--- src/rtl/ex_mem_pkg.sv ---
// ex_mem_pkg: shared encodings for the EX/MEM pipeline register.
//   - ex_result_sel encodings that choose the value written back from EX.
//   - State encoding of the two-entry skid buffer.
package ex_mem_pkg;

  localparam logic [1:0] RES_ALU   = 2'd0;  // ALU output
  localparam logic [1:0] RES_IMM   = 2'd1;  // immediate (LUI)
  localparam logic [1:0] RES_PC4   = 2'd2;  // return address (JAL/JALR)
  localparam logic [1:0] RES_PCIMM = 2'd3;  // pc-relative (AUIPC)

  typedef enum logic [1:0] {
    ST_EMPTY = 2'd0,
    ST_ONE   = 2'd1,
    ST_TWO   = 2'd2
  } skid_state_t;

endpackage

--- src/rtl/pipe_skid_buf.sv ---
// pipe_skid_buf: valid/ready pipeline buffer for an opaque payload.
//   SKID_EN=1: two-entry skid buffer, in_ready comes straight from a flop.
//   SKID_EN=0: one register, in_ready = !out_valid || out_ready.
// Ports:
//   clk, reset      clock, synchronous active-high reset
//   flush           drop every stored entry at the next edge, refuse input
//   in_valid/in_ready, in_data     upstream handshake and payload
//   out_valid/out_ready, out_data  downstream handshake and payload
// Stored payload is cleared whenever a slot empties, so out_data is all
// zeros while out_valid is low.
module pipe_skid_buf
  import ex_mem_pkg::*;
#(
  parameter int W       = 8,
  parameter int SKID_EN = 1
) (
  input  logic         clk,
  input  logic         reset,
  input  logic         flush,
  input  logic         in_valid,
  output logic         in_ready,
  input  logic [W-1:0] in_data,
  output logic         out_valid,
  input  logic         out_ready,
  output logic [W-1:0] out_data
);

  generate
    if (SKID_EN != 0) begin : g_skid
      skid_state_t  state;
      logic         rdy_q;
      logic [W-1:0] head_p1;
      logic [W-1:0] skid_p1;
      logic         accept;
      logic         release_ok;

      // Flush blocks acceptance so an offer made in the flush cycle is lost.
      assign accept     = in_valid && rdy_q && !flush;
      assign release_ok = (state != ST_EMPTY) && out_ready;

      // Stage p1: head holds the oldest entry, skid catches one more while
      // downstream stalls. in_ready is registered from the next state.
      always_ff @(posedge clk) begin
        if (reset || flush) begin
          state   <= ST_EMPTY;
          rdy_q   <= 1'b1;
          head_p1 <= '0;
          skid_p1 <= '0;
        end else begin
          case (state)
            ST_EMPTY: begin
              if (accept) begin
                head_p1 <= in_data;
                state   <= ST_ONE;
              end
            end
            ST_ONE: begin
              if (accept && release_ok) begin
                head_p1 <= in_data;
              end else if (accept) begin
                skid_p1 <= in_data;
                state   <= ST_TWO;
                rdy_q   <= 1'b0;
              end else if (release_ok) begin
                head_p1 <= '0;
                state   <= ST_EMPTY;
              end
            end
            ST_TWO: begin
              if (release_ok) begin
                head_p1 <= skid_p1;
                skid_p1 <= '0;
                state   <= ST_ONE;
                rdy_q   <= 1'b1;
              end
            end
            default: begin
              state   <= ST_EMPTY;
              rdy_q   <= 1'b1;
              head_p1 <= '0;
              skid_p1 <= '0;
            end
          endcase
        end
      end

      assign in_ready  = rdy_q;
      assign out_valid = (state != ST_EMPTY);
      assign out_data  = head_p1;
    end else begin : g_reg
      logic         vld_p1;
      logic [W-1:0] head_p1;
      logic         accept;
      logic         release_ok;

      assign in_ready   = !vld_p1 || out_ready;
      assign accept     = in_valid && in_ready && !flush;
      assign release_ok = vld_p1 && out_ready;

      // Stage p1: single register, refilled in the same cycle it drains.
      always_ff @(posedge clk) begin
        if (reset || flush) begin
          vld_p1  <= 1'b0;
          head_p1 <= '0;
        end else if (accept) begin
          vld_p1  <= 1'b1;
          head_p1 <= in_data;
        end else if (release_ok) begin
          vld_p1  <= 1'b0;
          head_p1 <= '0;
        end
      end

      assign out_valid = vld_p1;
      assign out_data  = head_p1;
    end
  endgenerate

endmodule

--- src/rtl/ex_mem_pipe.sv ---
// ex_mem_pipe: EX/MEM pipeline register with result select.
//   Computes the EX result (ALU, imm, pc+4, pc+imm) in the accept cycle and
//   stores it together with the rest of the MEM payload in pipe_skid_buf.
// Ports:
//   clk, reset                      clock, synchronous active-high reset
//   in_valid/in_ready               EX handshake
//   in_regWAddr, in_regRData2, in_imm, alu_result, in_pc   EX payload
//   ex_result_sel, in_mem_rd, in_mem_wr                    select, mem ctrl
//   flush                           discard all stored entries
//   out_valid/out_ready             MEM handshake
//   data_regWAddr, data_regRData2, data_result, data_pc,
//   data_mem_rd, data_mem_wr        MEM payload (zero while out_valid=0)
module ex_mem_pipe
  import ex_mem_pkg::*;
#(
  parameter int XLEN    = 32,
  parameter int REG_AW  = 5,
  parameter int SKID_EN = 1
) (
  input  logic              clk,
  input  logic              reset,
  input  logic              in_valid,
  output logic              in_ready,
  input  logic [REG_AW-1:0] in_regWAddr,
  input  logic [XLEN-1:0]   in_regRData2,
  input  logic [XLEN-1:0]   in_imm,
  input  logic [XLEN-1:0]   alu_result,
  input  logic [XLEN-1:0]   in_pc,
  input  logic [1:0]        ex_result_sel,
  input  logic              in_mem_rd,
  input  logic              in_mem_wr,
  input  logic              flush,
  output logic              out_valid,
  input  logic              out_ready,
  output logic [REG_AW-1:0] data_regWAddr,
  output logic [XLEN-1:0]   data_regRData2,
  output logic [XLEN-1:0]   data_result,
  output logic [XLEN-1:0]   data_pc,
  output logic              data_mem_rd,
  output logic              data_mem_wr
);

  localparam int PAY_W = REG_AW + 3 * XLEN + 2;

  // Sums wrap modulo 2^XLEN; the carry is intentionally dropped.
  function automatic logic [XLEN-1:0] calc_result(
    input logic [1:0]      sel,
    input logic [XLEN-1:0] alu,
    input logic [XLEN-1:0] imm,
    input logic [XLEN-1:0] pc
  );
    logic [XLEN-1:0] r;
    case (sel)
      RES_ALU:   r = alu;
      RES_IMM:   r = imm;
      RES_PC4:   r = pc + XLEN'(4);
      RES_PCIMM: r = pc + imm;
      default:   r = alu;
    endcase
    return r;
  endfunction

  logic [XLEN-1:0]  result_p0;
  logic [PAY_W-1:0] pay_p0;
  logic [PAY_W-1:0] pay_p1;

  // Stage p0: result mux and payload packing, combinational in accept cycle.
  assign result_p0 = calc_result(ex_result_sel, alu_result, in_imm, in_pc);
  assign pay_p0    = {in_regWAddr, in_regRData2, result_p0, in_pc,
                      in_mem_rd, in_mem_wr};

  pipe_skid_buf #(
    .W       (PAY_W),
    .SKID_EN (SKID_EN)
  ) u_buf (
    .clk       (clk),
    .reset     (reset),
    .flush     (flush),
    .in_valid  (in_valid),
    .in_ready  (in_ready),
    .in_data   (pay_p0),
    .out_valid (out_valid),
    .out_ready (out_ready),
    .out_data  (pay_p1)
  );

  // Stage p1: unpack the stored payload toward MEM.
  assign {data_regWAddr, data_regRData2, data_result, data_pc,
          data_mem_rd, data_mem_wr} = pay_p1;

endmodule

--- config.mk ---
export PLATFORM = ihp-sg13g2
export DESIGN_NAME = ex_mem_pipe
export DESIGN_NICKNAME = d
export VERILOG_FILES = /design/src/rtl/ex_mem_pkg.sv /design/src/rtl/pipe_skid_buf.sv /design/src/rtl/ex_mem_pipe.sv
export SDC_FILE = /design/constraint.sdc
export NUM_CORES = 1
export LEC_CHECK = 0
export BUFFER_PORTS_ARGS = -buffer_cell sg13g2_buf_4
export CORE_ASPECT_RATIO = 1.4
export CORE_MARGIN = 24
export CORE_UTILIZATION = 50
export DETAILED_ROUTE_END_ITERATION = 10
export GPL_TIMING_DRIVEN = 1
export MAX_ROUTING_LAYER = Metal4
export PLACE_DENSITY = 0.73
export SYNTH_ARGS = -nofsm -noshare
export SYNTH_HDL_FRONTEND = slang
export SYNTH_SLANG_ARGS = --single-unit
--- constraint.sdc ---
create_clock -name clk -period 3.5 [get_ports clk]
set_clock_uncertainty 0.1 [all_clocks]
set_input_delay 1.05 -clock clk [delete_from_list [all_inputs] [get_ports clk]]
set_output_delay 1.05 -clock clk [all_outputs]
set_load 0.01 [all_outputs]
; ---- Yosys cells after proc, flatten, opt, wreduce, memory -nomap -nowiden
; Cells that the tools add are included.
; W data, S select, Z words.
[totals]
in_bits = 142
wordCells = 50
ff_bits = 209
out_inout_bits = 105
[op_classes]
n_addsub = 2
n_reduce_logical = 12
n_mux = 19
n_bitwise = 1
n_eq_ne = 12
[op_table]
columns = op, count
row1 = $mux W103, 6
row2 = $pmux W103 S3, 2
row3 = $pmux W32 S4, 1
row4 = $add A32 B3 Y32 const B, 1
row5 = $add A32 B32 Y32, 1
row6 = $reduce_and A4 Y1, 3
row7 = $mux W2, 5
row8 = $eq A2 B2 Y1 const B, 3
row9 = $ne A2 B1 Y1 const B, 3
row10 = $ne A3 B1 Y1 const B, 2
row11 = $pmux W2 S3, 1
row12 = $eq A2 B1 Y1 const B, 2
row13 = $logic_and A1 B1 Y1, 4
row14 = $logic_not A2 Y1, 2
row15 = $mux W1, 3
row16 = $ne A3 B3 Y1 const B, 1
row17 = $pmux W1 S3, 1
row18 = $ne A2 B2 Y1 const B, 1
row19 = $reduce_bool A2 Y1, 1
row20 = $logic_not A1 Y1, 1
row21 = $logic_or A1 B1 Y1, 1
row22 = $not A1 Y1, 1

; ---- Logic depth before layout (Yosys ltp)
; Gate-level depths: netlist (run 1).
[depth]
depth_word = 6
depth_mapped = 17
ltp_nobuf = 13

; ---- Cells and area by module
; A second synthesis (run 1) with hierarchy kept.
[hier_totals]
hier_cells = 1612
hier_area_um2 = 25357.6
[by_module_without_submodules]
columns = module, area_per_inst_um2, cells_per_inst, n_inst
row1 = pipe_skid_buf, 18897.0, 982, 1
row2 = ex_mem_pipe, 6460.7, 630, 1

; ---- Least setup slack after synthesis (run 1)
; Ideal clock, no wire load.
[synth_timing]
kind = input-to-reg
startpoint = in in_pc[0]
endpoint = reg u_buf.g_skid.head_p1[65], in the netlist u_buf.out_data[65]
path_stages = 16
setup_time_ps = 123
path_slack_ps = 292
arrival_time_ps = 2985
n_path_buf = 3
path_cell_list = buf_8 > and3_2 > a21oi_2 > a221oi_1 > a221oi_1 > or3_1 > buf_4 > a221oi_1 > or3_1 > buf_8 > o21ai_1 > a221oi_1 > or4_1 > nand4_1 > a22oi_1 > o21ai_1
[synth_between]
elab_chain_cells = 4
[synth_lines]
columns = item, line_no
row1 = start: declaration, ex_mem_pipe.sv:28  ; input logic [XLEN-1:0] in_pc,
row2 = $add A32 B32 Y32 / $add A32 B3 Y32 (equally long branches), "ex_mem_pipe.sv:57, ex_mem_pipe.sv:56"
row3 = $pmux W32 S4 (*), ex_mem_pipe.sv:53  ; case (sel)
row4 = "$mux W103, on equally long branches", "pipe_skid_buf.sv:58, pipe_skid_buf.sv:52"
row5 = $pmux W103 S3 (*), pipe_skid_buf.sv:50  ; case (state)
row6 = end signal: assignment, pipe_skid_buf.sv:53  ; head_p1 <= in_data;
row7 = end signal: assignment, pipe_skid_buf.sv:59  ; head_p1 <= in_data;
row8 = end signal: assignment, pipe_skid_buf.sv:71  ; head_p1 <= skid_p1;
row9 = end: declaration, pipe_skid_buf.sv:32  ; logic [W-1:0] head_p1;
; Mark *: on every way between the ends. The rest lies on a longest branch, timed or not. The select of a mux whose other input is x is not followed.
; A chain may end at the register's enable or synchronous reset.

; ---- Worst setup path in the final report (run 1)
[layout_timing]
startpoint = in in_pc[4]
endpoint = reg u_buf.g_skid.head_p1[65], in the netlist u_buf.out_data[65]
; The elaborated chain is that of the path after synthesis.

==> results of run 1 <==
==> placed cells by master, fill, tap and decap left out, drive strengths merged <==
master  count
or2        13
dfrbpq    209
buf       492
o21ai      88
and4        3
and3        6
nor2b       7
xnor2      55
a21o       15
nand4      12
nand3     107
mux2       11
tiehi     209
nor4       17
nand2     162
a21oi     143
nor2      193
nor3      103
xor2       19
and2       29
inv        26
or4         2
or3         7
a22oi      50
nand2b      8
nand3b     16
a221oi    103
==> per-stage QoR <==
| stage | hold WS, ns | cells | instance area [µm²] | total power, µW |
|---|---|---|---|---|
| after global routing | 0.1993 | 2105 | 29850 | 6221 |
| after global placement | 0.1767 | 2070 | 28410 | 4039 |
| final | 0.1894 | 2105 | 29850 | 6049 |
| after detailed placement | 0.1812 | 2070 | 28410 | 4052 |
| after CTS | 0.1896 | 2105 | 29850 | 6054 |
| after floorplan | 0.1636 | 1796 | 24950 | 3771 |
==> worst reg2reg max path: cells and delay by family (launching register included) <==
kind            cells  stage delay (ns)
buf+inv             4             0.94
simple gates        2             0.48
flops               1             0.22
compound gates      1             0.13
==> final cells by class <==
type	instances	area [µm²]	share of cell area, %
multi-input cells	1169	11370	38.09
flip-flops and latches	209	10240	34.31
repair buffers	458	5146	17.24
tie cells	209	1517	5.082
clock buffers	34	1433	4.803
inverters	25	136.1	0.4560
clock inverters	1	5.443	0.01824
==> synth_stat cells <==
master / n
dfrbpq_1: 209
nor2_1: 193
nand2_1: 162
buf_1: 149
a21oi_1: 141
nand3_1: 107
a221oi_1: 103
nor3_1: 103
o21ai_1: 88
xnor2_1: 55
a22oi_1: 50
and2_1: 29
inv_1: 25
xor2_1: 19
buf_8: 18
nor4_1: 17
nand3b_1: 16
a21o_1: 15
or2_1: 13
nand4_1: 12
buf_2: 11
mux2_1: 11
nand2b_1: 8
nor2b_1: 7
buf_4: 6
or3_1: 6
and3_1: 5
a21oi_2: 2
and4_1: 2
or4_1: 2
and3_2: 1
and4_2: 1
or3_2: 1
tiehi: 1
==> layer usage <==
metal / wire [µm] / GRT usage (%) / part of all wire [%] / vias to the layer above
Metal5: 0 / - / 0 / -
Metal4: 2963 / 0.4119 / 4.9 / 0
Metal3: 25820 / 16.77 / 43 / 466
Metal2: 31300 / 28.14 / 52 / 5888
Metal1: - / - / - / 6619
==> flip-flops by register name, indices dropped and copies added (netlist names) <==
signal and flops:
u_buf.g_skid.skid_p1 103, u_buf.g_skid.state 2, u_buf.in_ready 1, u_buf.out_data 103
==> worst min path at each step <==
stage / endpoint / slack (ns) / cells past startpoint
after detailed placement: u_buf.g_skid.skid_p1[54]$_SDFFE_PP0P_ / 0.18 / 2
after global routing: u_buf.g_skid.skid_p1[52]$_SDFFE_PP0P_ / 0.20 / 2
final: u_buf.g_skid.skid_p1[54]$_SDFFE_PP0P_ / 0.19 / 2
after global placement: u_buf.out_data[65]$_SDFFE_PP0P_ / 0.18 / 2
after CTS: u_buf.g_skid.skid_p1[54]$_SDFFE_PP0P_ / 0.19 / 2
after floorplan: u_buf.out_data[65]$_SDFFE_PP0P_ / 0.16 / 2
==> logic make-up after synthesis <==
logic type | Yosys count | share of synthesized area, %
and+or+nand+nor | 685 | 24.57
AOI/OAI and AO/OA | 399 | 18.49
DFF | 209 | 43.68
buffers and inverters | 209 | 7.802
xor gates and xnor gates | 74 | 4.582
muxes | 11 | 0.8514
other | 1 | 0.03096
==> report_power, final <==
| part | total, µW | switching [µW] | internal, µW |
|---|---|---|---|
| combinational | 717 | 418 | 299 |
| clock | 2020 | 716 | 1300 |
| sequential | 3310 | 18.5 | 3300 |
| total | 6050 | 1150 | 4900 |
==> out/qor.txt, run 1 <==
Status = completed
Period utilization = 91.22%
Flop2flop setup slack = 1.50 ns
Syn Std Cell Area = 0.02344 mm²
Die Span Y = 304.2 µm
Setup crit start kind = input port
Delay-heaviest family, CP = simple AND/OR/NAND/NOR gates
Worst Path Buf+Inv = 2
Final Hold Viols = 0
CP peak stage delay = 0.26 ns
Post-CTS resize count = 0
Arrival time at the worst endpoint = 3.28 ns
Final Setup Violations = 0
Pins Over Slew Limit = 0
Setup bufs post-CTS = 0
Reg2reg path depth = 7
Yosys warns = 1
Die Width = 231.0 µm
Utilization after layout = 64.44%
HPWL Detailed = 49850 µm
Worst IR Drop VDD = 4720 µV
Post-synthesis register bit count = 209
Synth top area share = 43.68%
# port buffers = 246
Mapped Cells = 1588
Tap cells = 0
First-pass GRT wire length = 91450 µm
Crit path kind = in -> reg
Number of max-cap violations = 0
Final WL = 60070 µm
Hold Crit Start = u_buf.g_skid.skid_p1[54]$_SDFFE_PP0P_
Antenna violations before repair = 0
Crit Reg-Reg Startpoint = u_buf.g_skid.state[1]$_SDFFE_PP0P_
RSZ-0062 raised after global routing = false
Hold crit path type = reg -> reg
Crit-path max FO = 7
Post-route ant nets = 0
DR pass1 iterations = 5
CTS Root Cell = buf_8
CTS sink count = 209
Post-route setup slack = 0.3073 ns
Vias/cell = 6.163
Seq/Total Area, Yosys = 43.68%
Diode count = 0
WL per Instance = 28.54 µm
Die ar. = 0.07027 mm²
End point of the critical path = u_buf.out_data[65]$_SDFFE_PP0P_
CTS tree = built
Post-synth cell types = 34
Num ports = 247
Max-slew headroom = 83.31%
Yosys top cell by area = dfrbpq_1
Area delta synth->final = 27.30%
Routed vias = 12973
Slew @ Worst Pin = 0.4184 ns
CTS max path bufs = 3
Fmax = 313.2 MHz
Critical-path top delay cell = or3_1
Pin count of the biggest net entering global routing = 9
Post-place setup slack = -0.006369 ns
DRC errors left = 0
Most used cell, CP = a221oi_1
Final nets = 2246
Total gr overflow = 0
Hold-fix buffers, CTS = 0
Cell count along the critical path = 15
Placer Congestion = 0.7014
Crit. Startpoint = in_pc[4]
CP Cell Sequence = buf_4 > buf_1 > or2_1 > nand2b_1 > nor4_1 > a221oi_1 > or3_1 > a221oi_1 > or3_1 > o21ai_1 > a221oi_1 > or4_1 > nand4_1 > a22oi_1 > o21ai_1
Core box area = 0.04632 mm²
Worst Path Required = 3.59 ns
PwrDens = 202.7 mW/mm²
Vias in the first global route = 12858
Minimum clock period = 3.193 ns
Share of post-route cells with drive strength above 1 = 13.97%
Core Rows = 67
Clock-pin transition on the worst setup and hold timing paths = 0.03 ns
Num CTS Buffers = 32
Largest cells by area after synthesis = dfrbpq_1, a221oi_1, nor2_1
Syn_area_per_cell = 14.76 µm²
Clock Latency Late Sink = 0.31 ns
R2R Path End = u_buf.out_data[21]$_SDFFE_PP0P_
GRT Overall Usage = 15.25%
Initial DRC count = 902
Max-fanout violation count = 0
Critical Path End Type = register
H-tree depth = 2
Leakage power = 1.200 µW
Filler Cell Count = 2416
Setup TNS = 0 ns
Starting density of the core = 50.62%
Note: power is estimated with default switching activity, not from simulation.
==> inputs of run 2 (changes only) <==
--- a/config.mk
+++ b/config.mk
@@ -9,10 +9,11 @@
 export CORE_ASPECT_RATIO = 1.4
 export CORE_MARGIN = 24
 export CORE_UTILIZATION = 50
+export CTS_CLUSTER_DIAMETER = 40
 export DETAILED_ROUTE_END_ITERATION = 10
 export GPL_TIMING_DRIVEN = 1
 export MAX_ROUTING_LAYER = Metal4
-export PLACE_DENSITY = 0.73
+export PLACE_DENSITY_LB_ADDON = 0.1
 export SYNTH_ARGS = -nofsm -noshare
 export SYNTH_HDL_FRONTEND = slang
 export SYNTH_SLANG_ARGS = --single-unit
==> run 2 against run 1 <==
  * Worst hold slack improved by 0.0024 ns
  * Die area unchanged
  * Clock-buffer cell count increased by 22
  * Critical path type unchanged
==> out/qor.txt, run 2 (synthesis gave the netlist of run 1 again) <==
Post-CTS resize count = 0 (unchanged)
Multi-input gate area = 0.01137 mm² (unchanged)
Post-route ant nets = 0 (unchanged)
Clk pwr share = 42.7% (was 33.4%)
Design internal power = 5691 µW (was 4896 µW)
Worst Path Required = 3.59 ns (about the same)
Switching Fraction = 19.07% (was 19.05%)
Arrival time at the worst endpoint = 3.28 ns (about the same)
R2R Path End = u_buf.out_data[15]$_SDFFE_PP0P_ (was u_buf.out_data[21]$_SDFFE_PP0P_)
Hold Crit Start = u_buf.g_skid.skid_p1[99]$_SDFFE_PP0P_ (was u_buf.g_skid.skid_p1[54]$_SDFFE_PP0P_)
Number of max-cap violations = 0 (unchanged)
CTS max path bufs = 3 (unchanged)
NetSw = 1341 µW (was 1152 µW)
GRT Overall Usage = 15.21% (was 15.25%)
Flop2flop setup slack = 1.59 ns (was 1.50 ns)
CTS tree = built (unchanged)
Num CTS Buffers = 45 (was 32)
Placer Congestion = 0.6910 (was 0.7014)
Hold Path Cell Cnt = 2 (unchanged)
Critical-path top delay cell = or3_1 (unchanged)
Area delta synth->final = 31.37% (was 27.30%)
Pin count of the biggest net entering global routing = 9 (unchanged)
Fmax = 313.2 MHz (about the same)
H-tree depth = 3 (was 2)
Max-fanout violation count = 0 (unchanged)
Starting density of the core = 50.62% (unchanged)
Most used cell, CP = a221oi_1 (unchanged)
Reg2reg path depth = 9 (was 7)
Num ports = 247 (unchanged)
Status = completed (unchanged)
Routed vias = 12937 (was 12973)
Final Setup Violations = 0 (unchanged)
Hold crit path type = reg -> reg (unchanged)
Core Rows = 67 (unchanged)
Logic gate share of total power = 10.2% (was 11.9%)
Commonest non-fill, non-tap cell in the layout = buf_4 (unchanged)
Leakage power = 1.172 µW (was 1.200 µW)
DRC errors left = 0 (unchanged)
Minimum clock period = 3.193 ns (about the same)
Final nets = 2258 (was 2246)
RSZ-0062 raised after global routing = false (unchanged)
Critical Path End Type = register (unchanged)
Period utilization = 91.23% (was 91.22%)
Post-route setup slack = 0.3069 ns (was 0.3073 ns)
First-pass GRT wire length = 90760 µm (was 91450 µm)
Commonest non-fill, non-tap cells in the layout = buf_4, dfrbpq_1, tiehi (unchanged)
Hold-fix buffers, CTS = 0 (unchanged)
CP Cell Sequence = buf_4 > buf_2 > a22oi_1 > a221oi_1 > a221oi_1 > or3_1 > a221oi_1 > or3_1 > o21ai_1 > a221oi_1 > or4_1 > nand4_1 > a22oi_1 > o21ai_1 (was buf_4 > buf_1 > or2_1 > nand2b_1 > nor4_1 > a221oi_1 > or3_1 > a221oi_1 > or3_1 > o21ai_1 > a221oi_1 > or4_1 > nand4_1 > a22oi_1 > o21ai_1)
# port buffers = 246 (unchanged)
Final Hold Viols = 0 (unchanged)
Seq pwr share = 47.2% (was 54.8%)
Worst IR Drop VDD = 7751 µV (was 4720 µV)
Clock Latency Late Sink = 0.31 ns (about the same)
Share of post-route cells with drive strength above 1 = 15.35% (was 13.97%)
Post-place setup slack = 0.02251 ns (was -0.006369 ns)
Flip-flop and latch area = 0.01024 mm² (unchanged)
Die Width = 231.0 µm (unchanged)
Setup TNS = 0 ns (unchanged)
PwrDens = 228.4 mW/mm² (was 202.7 mW/mm²)
Die ar. = 0.07027 mm² (unchanged)
WL per Instance = 27.70 µm (was 28.54 µm)
Filler Cell Count = 2328 (was 2416)
Crit Reg-Reg Startpoint = u_buf.in_ready$_SDFFE_PP1P_ (was u_buf.g_skid.state[1]$_SDFFE_PP0P_)
CTS Root Cell = buf_8 (unchanged)
Crit. Startpoint = in_pc[2] (was in_pc[4])
CP peak stage delay = 0.28 ns (was 0.26 ns)
Pins Over Slew Limit = 0 (unchanged)
Tap cells = 0 (unchanged)
HPWL Detailed = 49190 µm (was 49850 µm)
Final WL = 59370 µm (was 60070 µm)
Die Span Y = 304.2 µm (unchanged)
DR pass1 iterations = 5 (unchanged)
Crit-path max FO = 8 (was 7)
Setup bufs post-CTS = 0 (unchanged)
Antenna violations before repair = 0 (unchanged)
Clock-pin transition on the worst setup and hold timing paths = 0.03 ns (about the same)
Initial DRC count = 887 (was 902)
Vias in the first global route = 13052 (was 12858)
CTS sink count = 209 (unchanged)
Setup crit start kind = input port (unchanged)
Total gr overflow = 0 (unchanged)
Crit path kind = in -> reg (unchanged)
Core box area = 0.04632 mm² (unchanged)
Max-slew headroom = 86.09% (was 83.31%)
Vias/cell = 6.037 (was 6.163)
Diode count = 0 (unchanged)
Hold EP = u_buf.g_skid.skid_p1[99]$_SDFFE_PP0P_ (was u_buf.g_skid.skid_p1[54]$_SDFFE_PP0P_)
Slew @ Worst Pin = 0.3487 ns (was 0.4184 ns)
[run 2: power groups by stage]
stage / registers (µW) / logic, µW / clock network, µW
2_1_floorplan: 3350 / 426 / 0
3_3_place_gp: 3340 / 700 / 0
3_5_place_dp: 3340 / 708 / 0
4_1_cts: 3320 / 711 / 3020
5_1_grt: 3320 / 791 / 3120
6_report: 3320 / 717 / 3000
[run 2: worst max-delay path: cells and delay by family]
kind	cells	cell delay [ns]
buffers and inverters	2	0.21
AOI/OAI and AO/OA	8	1.18
and+or+nand+nor	4	0.81
[run 2: area by class of cell]
type                       count  share of cell area [%]
tie                          209                   4.925
clock inverter                18                  0.4477
sequential                   209                   33.25
timing repair buffer         457                   16.63
multi-input combinational   1169                   36.92
clock buffer                  56                   7.400
inverter                      25                  0.4419
[run 2: worst max path at each step]
| stage | to | slack (ns) | cells after the start |
|---|---|---|---|
| 4_1_cts | u_buf.out_data[65]$_SDFFE_PP0P_ | 0.36 | 14 |
| 3_3_place_gp | u_buf.g_skid.skid_p1[52]$_SDFFE_PP0P_ | 0.07 | 15 |
| 6_report | u_buf.out_data[65]$_SDFFE_PP0P_ | 0.31 | 14 |
| 5_1_grt | u_buf.out_data[65]$_SDFFE_PP0P_ | 0.18 | 14 |
| 3_5_place_dp | u_buf.out_data[65]$_SDFFE_PP0P_ | 0.02 | 14 |
| 2_1_floorplan | u_buf.out_data[65]$_SDFFE_PP0P_ | 0.29 | 16 |
[run 2: layer usage]
| layer | wire length (µm) | track usage (%) |
|---|---|---|
| Metal4 | 2455 | 0.3504 |
| Metal3 | 26640 | 17.51 |
| Metal2 | 30270 | 27.13 |
| Metal5 | 0 | - |
[run 2: metrics by stage]
step                hold WS, ns  util, %  total power [µW]  cell area (µm²)  std cells
floorplan                0.1636        -              3771            24950       1796
global route             0.2041    66.49              7226            30800       2143
CTS                      0.1894    66.49              7045            30800       2143
detailed placement       0.1813    61.28              4050            28380       2069
global placement         0.1769    61.28              4041            28380       2069
finish                   0.1918    66.49              7034            30800       2143
==> inputs of run 3 (changes only) <==
==> constraint.sdc (replaced) <==
create_clock -name clk -period 3.3 [get_ports clk]
set_clock_uncertainty 0.1 [all_clocks]
set_input_delay 0.99 -clock clk [delete_from_list [all_inputs] [get_ports clk]]
set_output_delay 0.99 -clock clk [all_outputs]
set_load 0.01 [all_outputs]
==> run 3 against run 2 <==
  * Clock-buffer cell count is 2 lower
  * Worst setup slack worse by 0.091 ns
  * Cell count is 2.2% higher
  * Register-to-register slack worse by 0.29 ns
  * Non-clock buffer count is 52 higher
  * Die area stayed put
  * Largest power group unchanged
==> out/qor.txt, run 3 (synthesis gave the netlist of run 1 again) <==
Die ar. = 0.07027 mm² (unchanged)
Total gr overflow = 0 (unchanged)
Fmax = 324.3 MHz
Flop2flop setup slack = 1.30 ns (was 1.59 ns)
Antenna violations before repair = 0 (unchanged)
Num CTS Buffers = 45 (unchanged)
Initial DRC count = 952 (was 887)
Post-place setup slack = -0.05726 ns (was 0.02251 ns)
Max-fanout violation count = 0 (unchanged)
Vias/cell = 6.025 (was 6.037)
Utilization after layout = 67.38% (was 66.49%)
Post-CTS resize count = 0 (unchanged)
Max-slew headroom = 73.27% (was 86.09%)
Worst Path Required = 3.39 ns (was 3.59 ns)
First-pass GRT wire length = 90670 µm (was 90760 µm)
Placer Congestion = 0.6970 (was 0.6910)
CTS sink count = 209 (unchanged)
# port buffers = 246 (unchanged)
Hold EP = u_buf.out_data[65]$_SDFFE_PP0P_ (was u_buf.g_skid.skid_p1[99]$_SDFFE_PP0P_)
Minimum clock period = 3.084 ns
Crit path kind = in -> reg (unchanged)
Crit Reg-Reg Startpoint = u_buf.g_skid.state[1]$_SDFFE_PP0P_ (was u_buf.in_ready$_SDFFE_PP1P_)
Tap cells = 0 (unchanged)
Commonest non-fill, non-tap cell in the layout = buf_4 (unchanged)
Routed vias = 13201 (was 12937)
PwrDens = 234.5 mW/mm² (was 228.4 mW/mm²)
Pin count of the biggest net entering global routing = 9 (unchanged)
Critical Path End Type = register (unchanged)
Final Instance Area = 0.03121 mm² (was 0.03080 mm²)
Final WL = 59420 µm (was 59370 µm)
Area delta synth->final = 33.11% (was 31.37%)
WL per Instance = 27.12 µm (was 27.70 µm)
DRC errors left = 0 (unchanged)
Number of max-cap violations = 0 (unchanged)
H-tree depth = 3 (unchanged)
Clock Latency Late Sink = 0.31 ns (about the same)
CTS Root Cell = buf_8 (unchanged)
Die Span Y = 304.2 µm (unchanged)
Core box area = 0.04632 mm² (unchanged)
Crit-path max FO = 4 (was 8)
Share of post-route cells with drive strength above 1 = 16.34% (was 15.35%)
Hold Path Cell Cnt = 2 (unchanged)
Clock-pin transition on the worst setup and hold timing paths = 0.02 ns (was 0.03 ns)
Commonest non-fill, non-tap cells in the layout = buf_4, buf_1, dfrbpq_1, tiehi, nor2_1 (was buf_4, dfrbpq_1, tiehi)
Slew @ Worst Pin = 0.6701 ns (was 0.3487 ns)
Final Hold Viols = 0 (unchanged)
R2R Path End = u_buf.out_data[26]$_SDFFE_PP0P_ (was u_buf.out_data[15]$_SDFFE_PP0P_)
Hold Crit Start = u_buf.g_skid.skid_p1[65]$_SDFFE_PP0P_ (was u_buf.g_skid.skid_p1[99]$_SDFFE_PP0P_)
HPWL Detailed = 49130 µm (was 49190 µm)
Hold-fix buffers, CTS = 0 (unchanged)
Leakage power = 1.147 µW (was 1.172 µW)
Num ports = 247 (unchanged)
Worst IR Drop VDD = 5602 µV (was 7751 µV)
Pins Over Slew Limit = 0 (unchanged)
GRT Overall Usage = 15.18% (was 15.21%)
Final nets = 2310 (was 2258)
Period utilization = 93.45%
Starting density of the core = 50.62% (unchanged)
Post-route setup slack = 0.2162 ns (was 0.3069 ns)
Status = completed (unchanged)
RSZ-0062 raised after global routing = false (unchanged)
Setup bufs post-CTS = 0 (unchanged)
Post-route ant nets = 0 (unchanged)
Core Rows = 67 (unchanged)
Setup crit start kind = input port (unchanged)
DR pass1 iterations = 5 (unchanged)
CTS max path bufs = 3 (unchanged)
Hold crit path type = reg -> reg (unchanged)
Diode count = 0 (unchanged)
Final Setup Violations = 0 (unchanged)
Post-DP Area = 0.02893 mm² (was 0.02838 mm²)
Die Width = 231.0 µm (unchanged)
Reg2reg path depth = 7 (was 9)
Arrival time at the worst endpoint = 3.17 ns (was 3.28 ns)
CTS tree = built (unchanged)
Vias in the first global route = 13301 (was 13052)
[run 3: changes by cell type in the layout (fill, tap and decap cells not counted), sizes merged]
cell  before  now
buf      513  563
inv       43   41
[run 3: critical path, cell delays in order]
cell and delay [ns]:
buf_4 0.07, and4_1 0.19, nand4_1 0.15, buf_2 0.11
buf_2 0.09, nor4_1 0.15, buf_1 0.15, nand4_1 0.11
buf_1 0.14, nor4_1 0.18, buf_2 0.14, nand2_1 0.06
xor2_1 0.08, nand2_1 0.06, o21ai_1 0.05, nor2_1 0.05
or4_1 0.23, a22oi_1 0.10, a21oi_1 0.08
[run 3: where the power goes]
group / switching, µW / total (µW) / internal [µW]
logic: 445 / 785 / 339
clock network: 909 / 3010 / 2100
registers: 20.1 / 3520 / 3500
total: 1370 / 7320 / 5940
[run 3: final cells by class]
class / count / area (µm²)
clock buffer: 54 / 2166
clock inverter: 16 / 110.7
fill: 2333 / 15110
inverter: 25 / 136.1
multi-input combinational: 1169 / 11370
sequential: 209 / 10240
tie: 209 / 1517
timing repair buffer: 509 / 5668
[run 3: metal layers]
layer	vias to the layer above	track usage (%)	wire length (µm)
Metal1	6775	-	-
Metal3	406	17.02	25990
Metal5	-	-	0
Metal4	0	0.3934	2508
Metal2	6020	27.60	30920
[run 3: stage by stage]
stage | TNS (ns) | hold slack, ns | total power, µW | std cells
2_1_floorplan | 0 | 0.1636 | 4000 | 1796
6_report | 0 | 0.1877 | 7317 | 2191
5_1_grt | 0 | 0.2016 | 7533 | 2191
3_5_place_dp | -0.07642 | 0.1840 | 4321 | 2121
3_3_place_gp | -0.04331 | 0.1771 | 4312 | 2121
4_1_cts | 0 | 0.1843 | 7331 | 2191
[run 3: worst max path at each step]
stage                  start                               to  slack (ns)  cells after the start
global route        in_pc[4]  u_buf.out_data[64]$_SDFFE_PP0P_        0.11                     19
detailed placement  in_pc[2]  u_buf.out_data[64]$_SDFFE_PP0P_       -0.06                     19
global placement    in_pc[2]  u_buf.out_data[64]$_SDFFE_PP0P_       -0.04                     19
finish              in_pc[4]  u_buf.out_data[64]$_SDFFE_PP0P_        0.22                     19
floorplan           in_pc[0]  u_buf.out_data[65]$_SDFFE_PP0P_        0.15                     16
CTS                 in_pc[2]  u_buf.out_data[64]$_SDFFE_PP0P_        0.28                     19
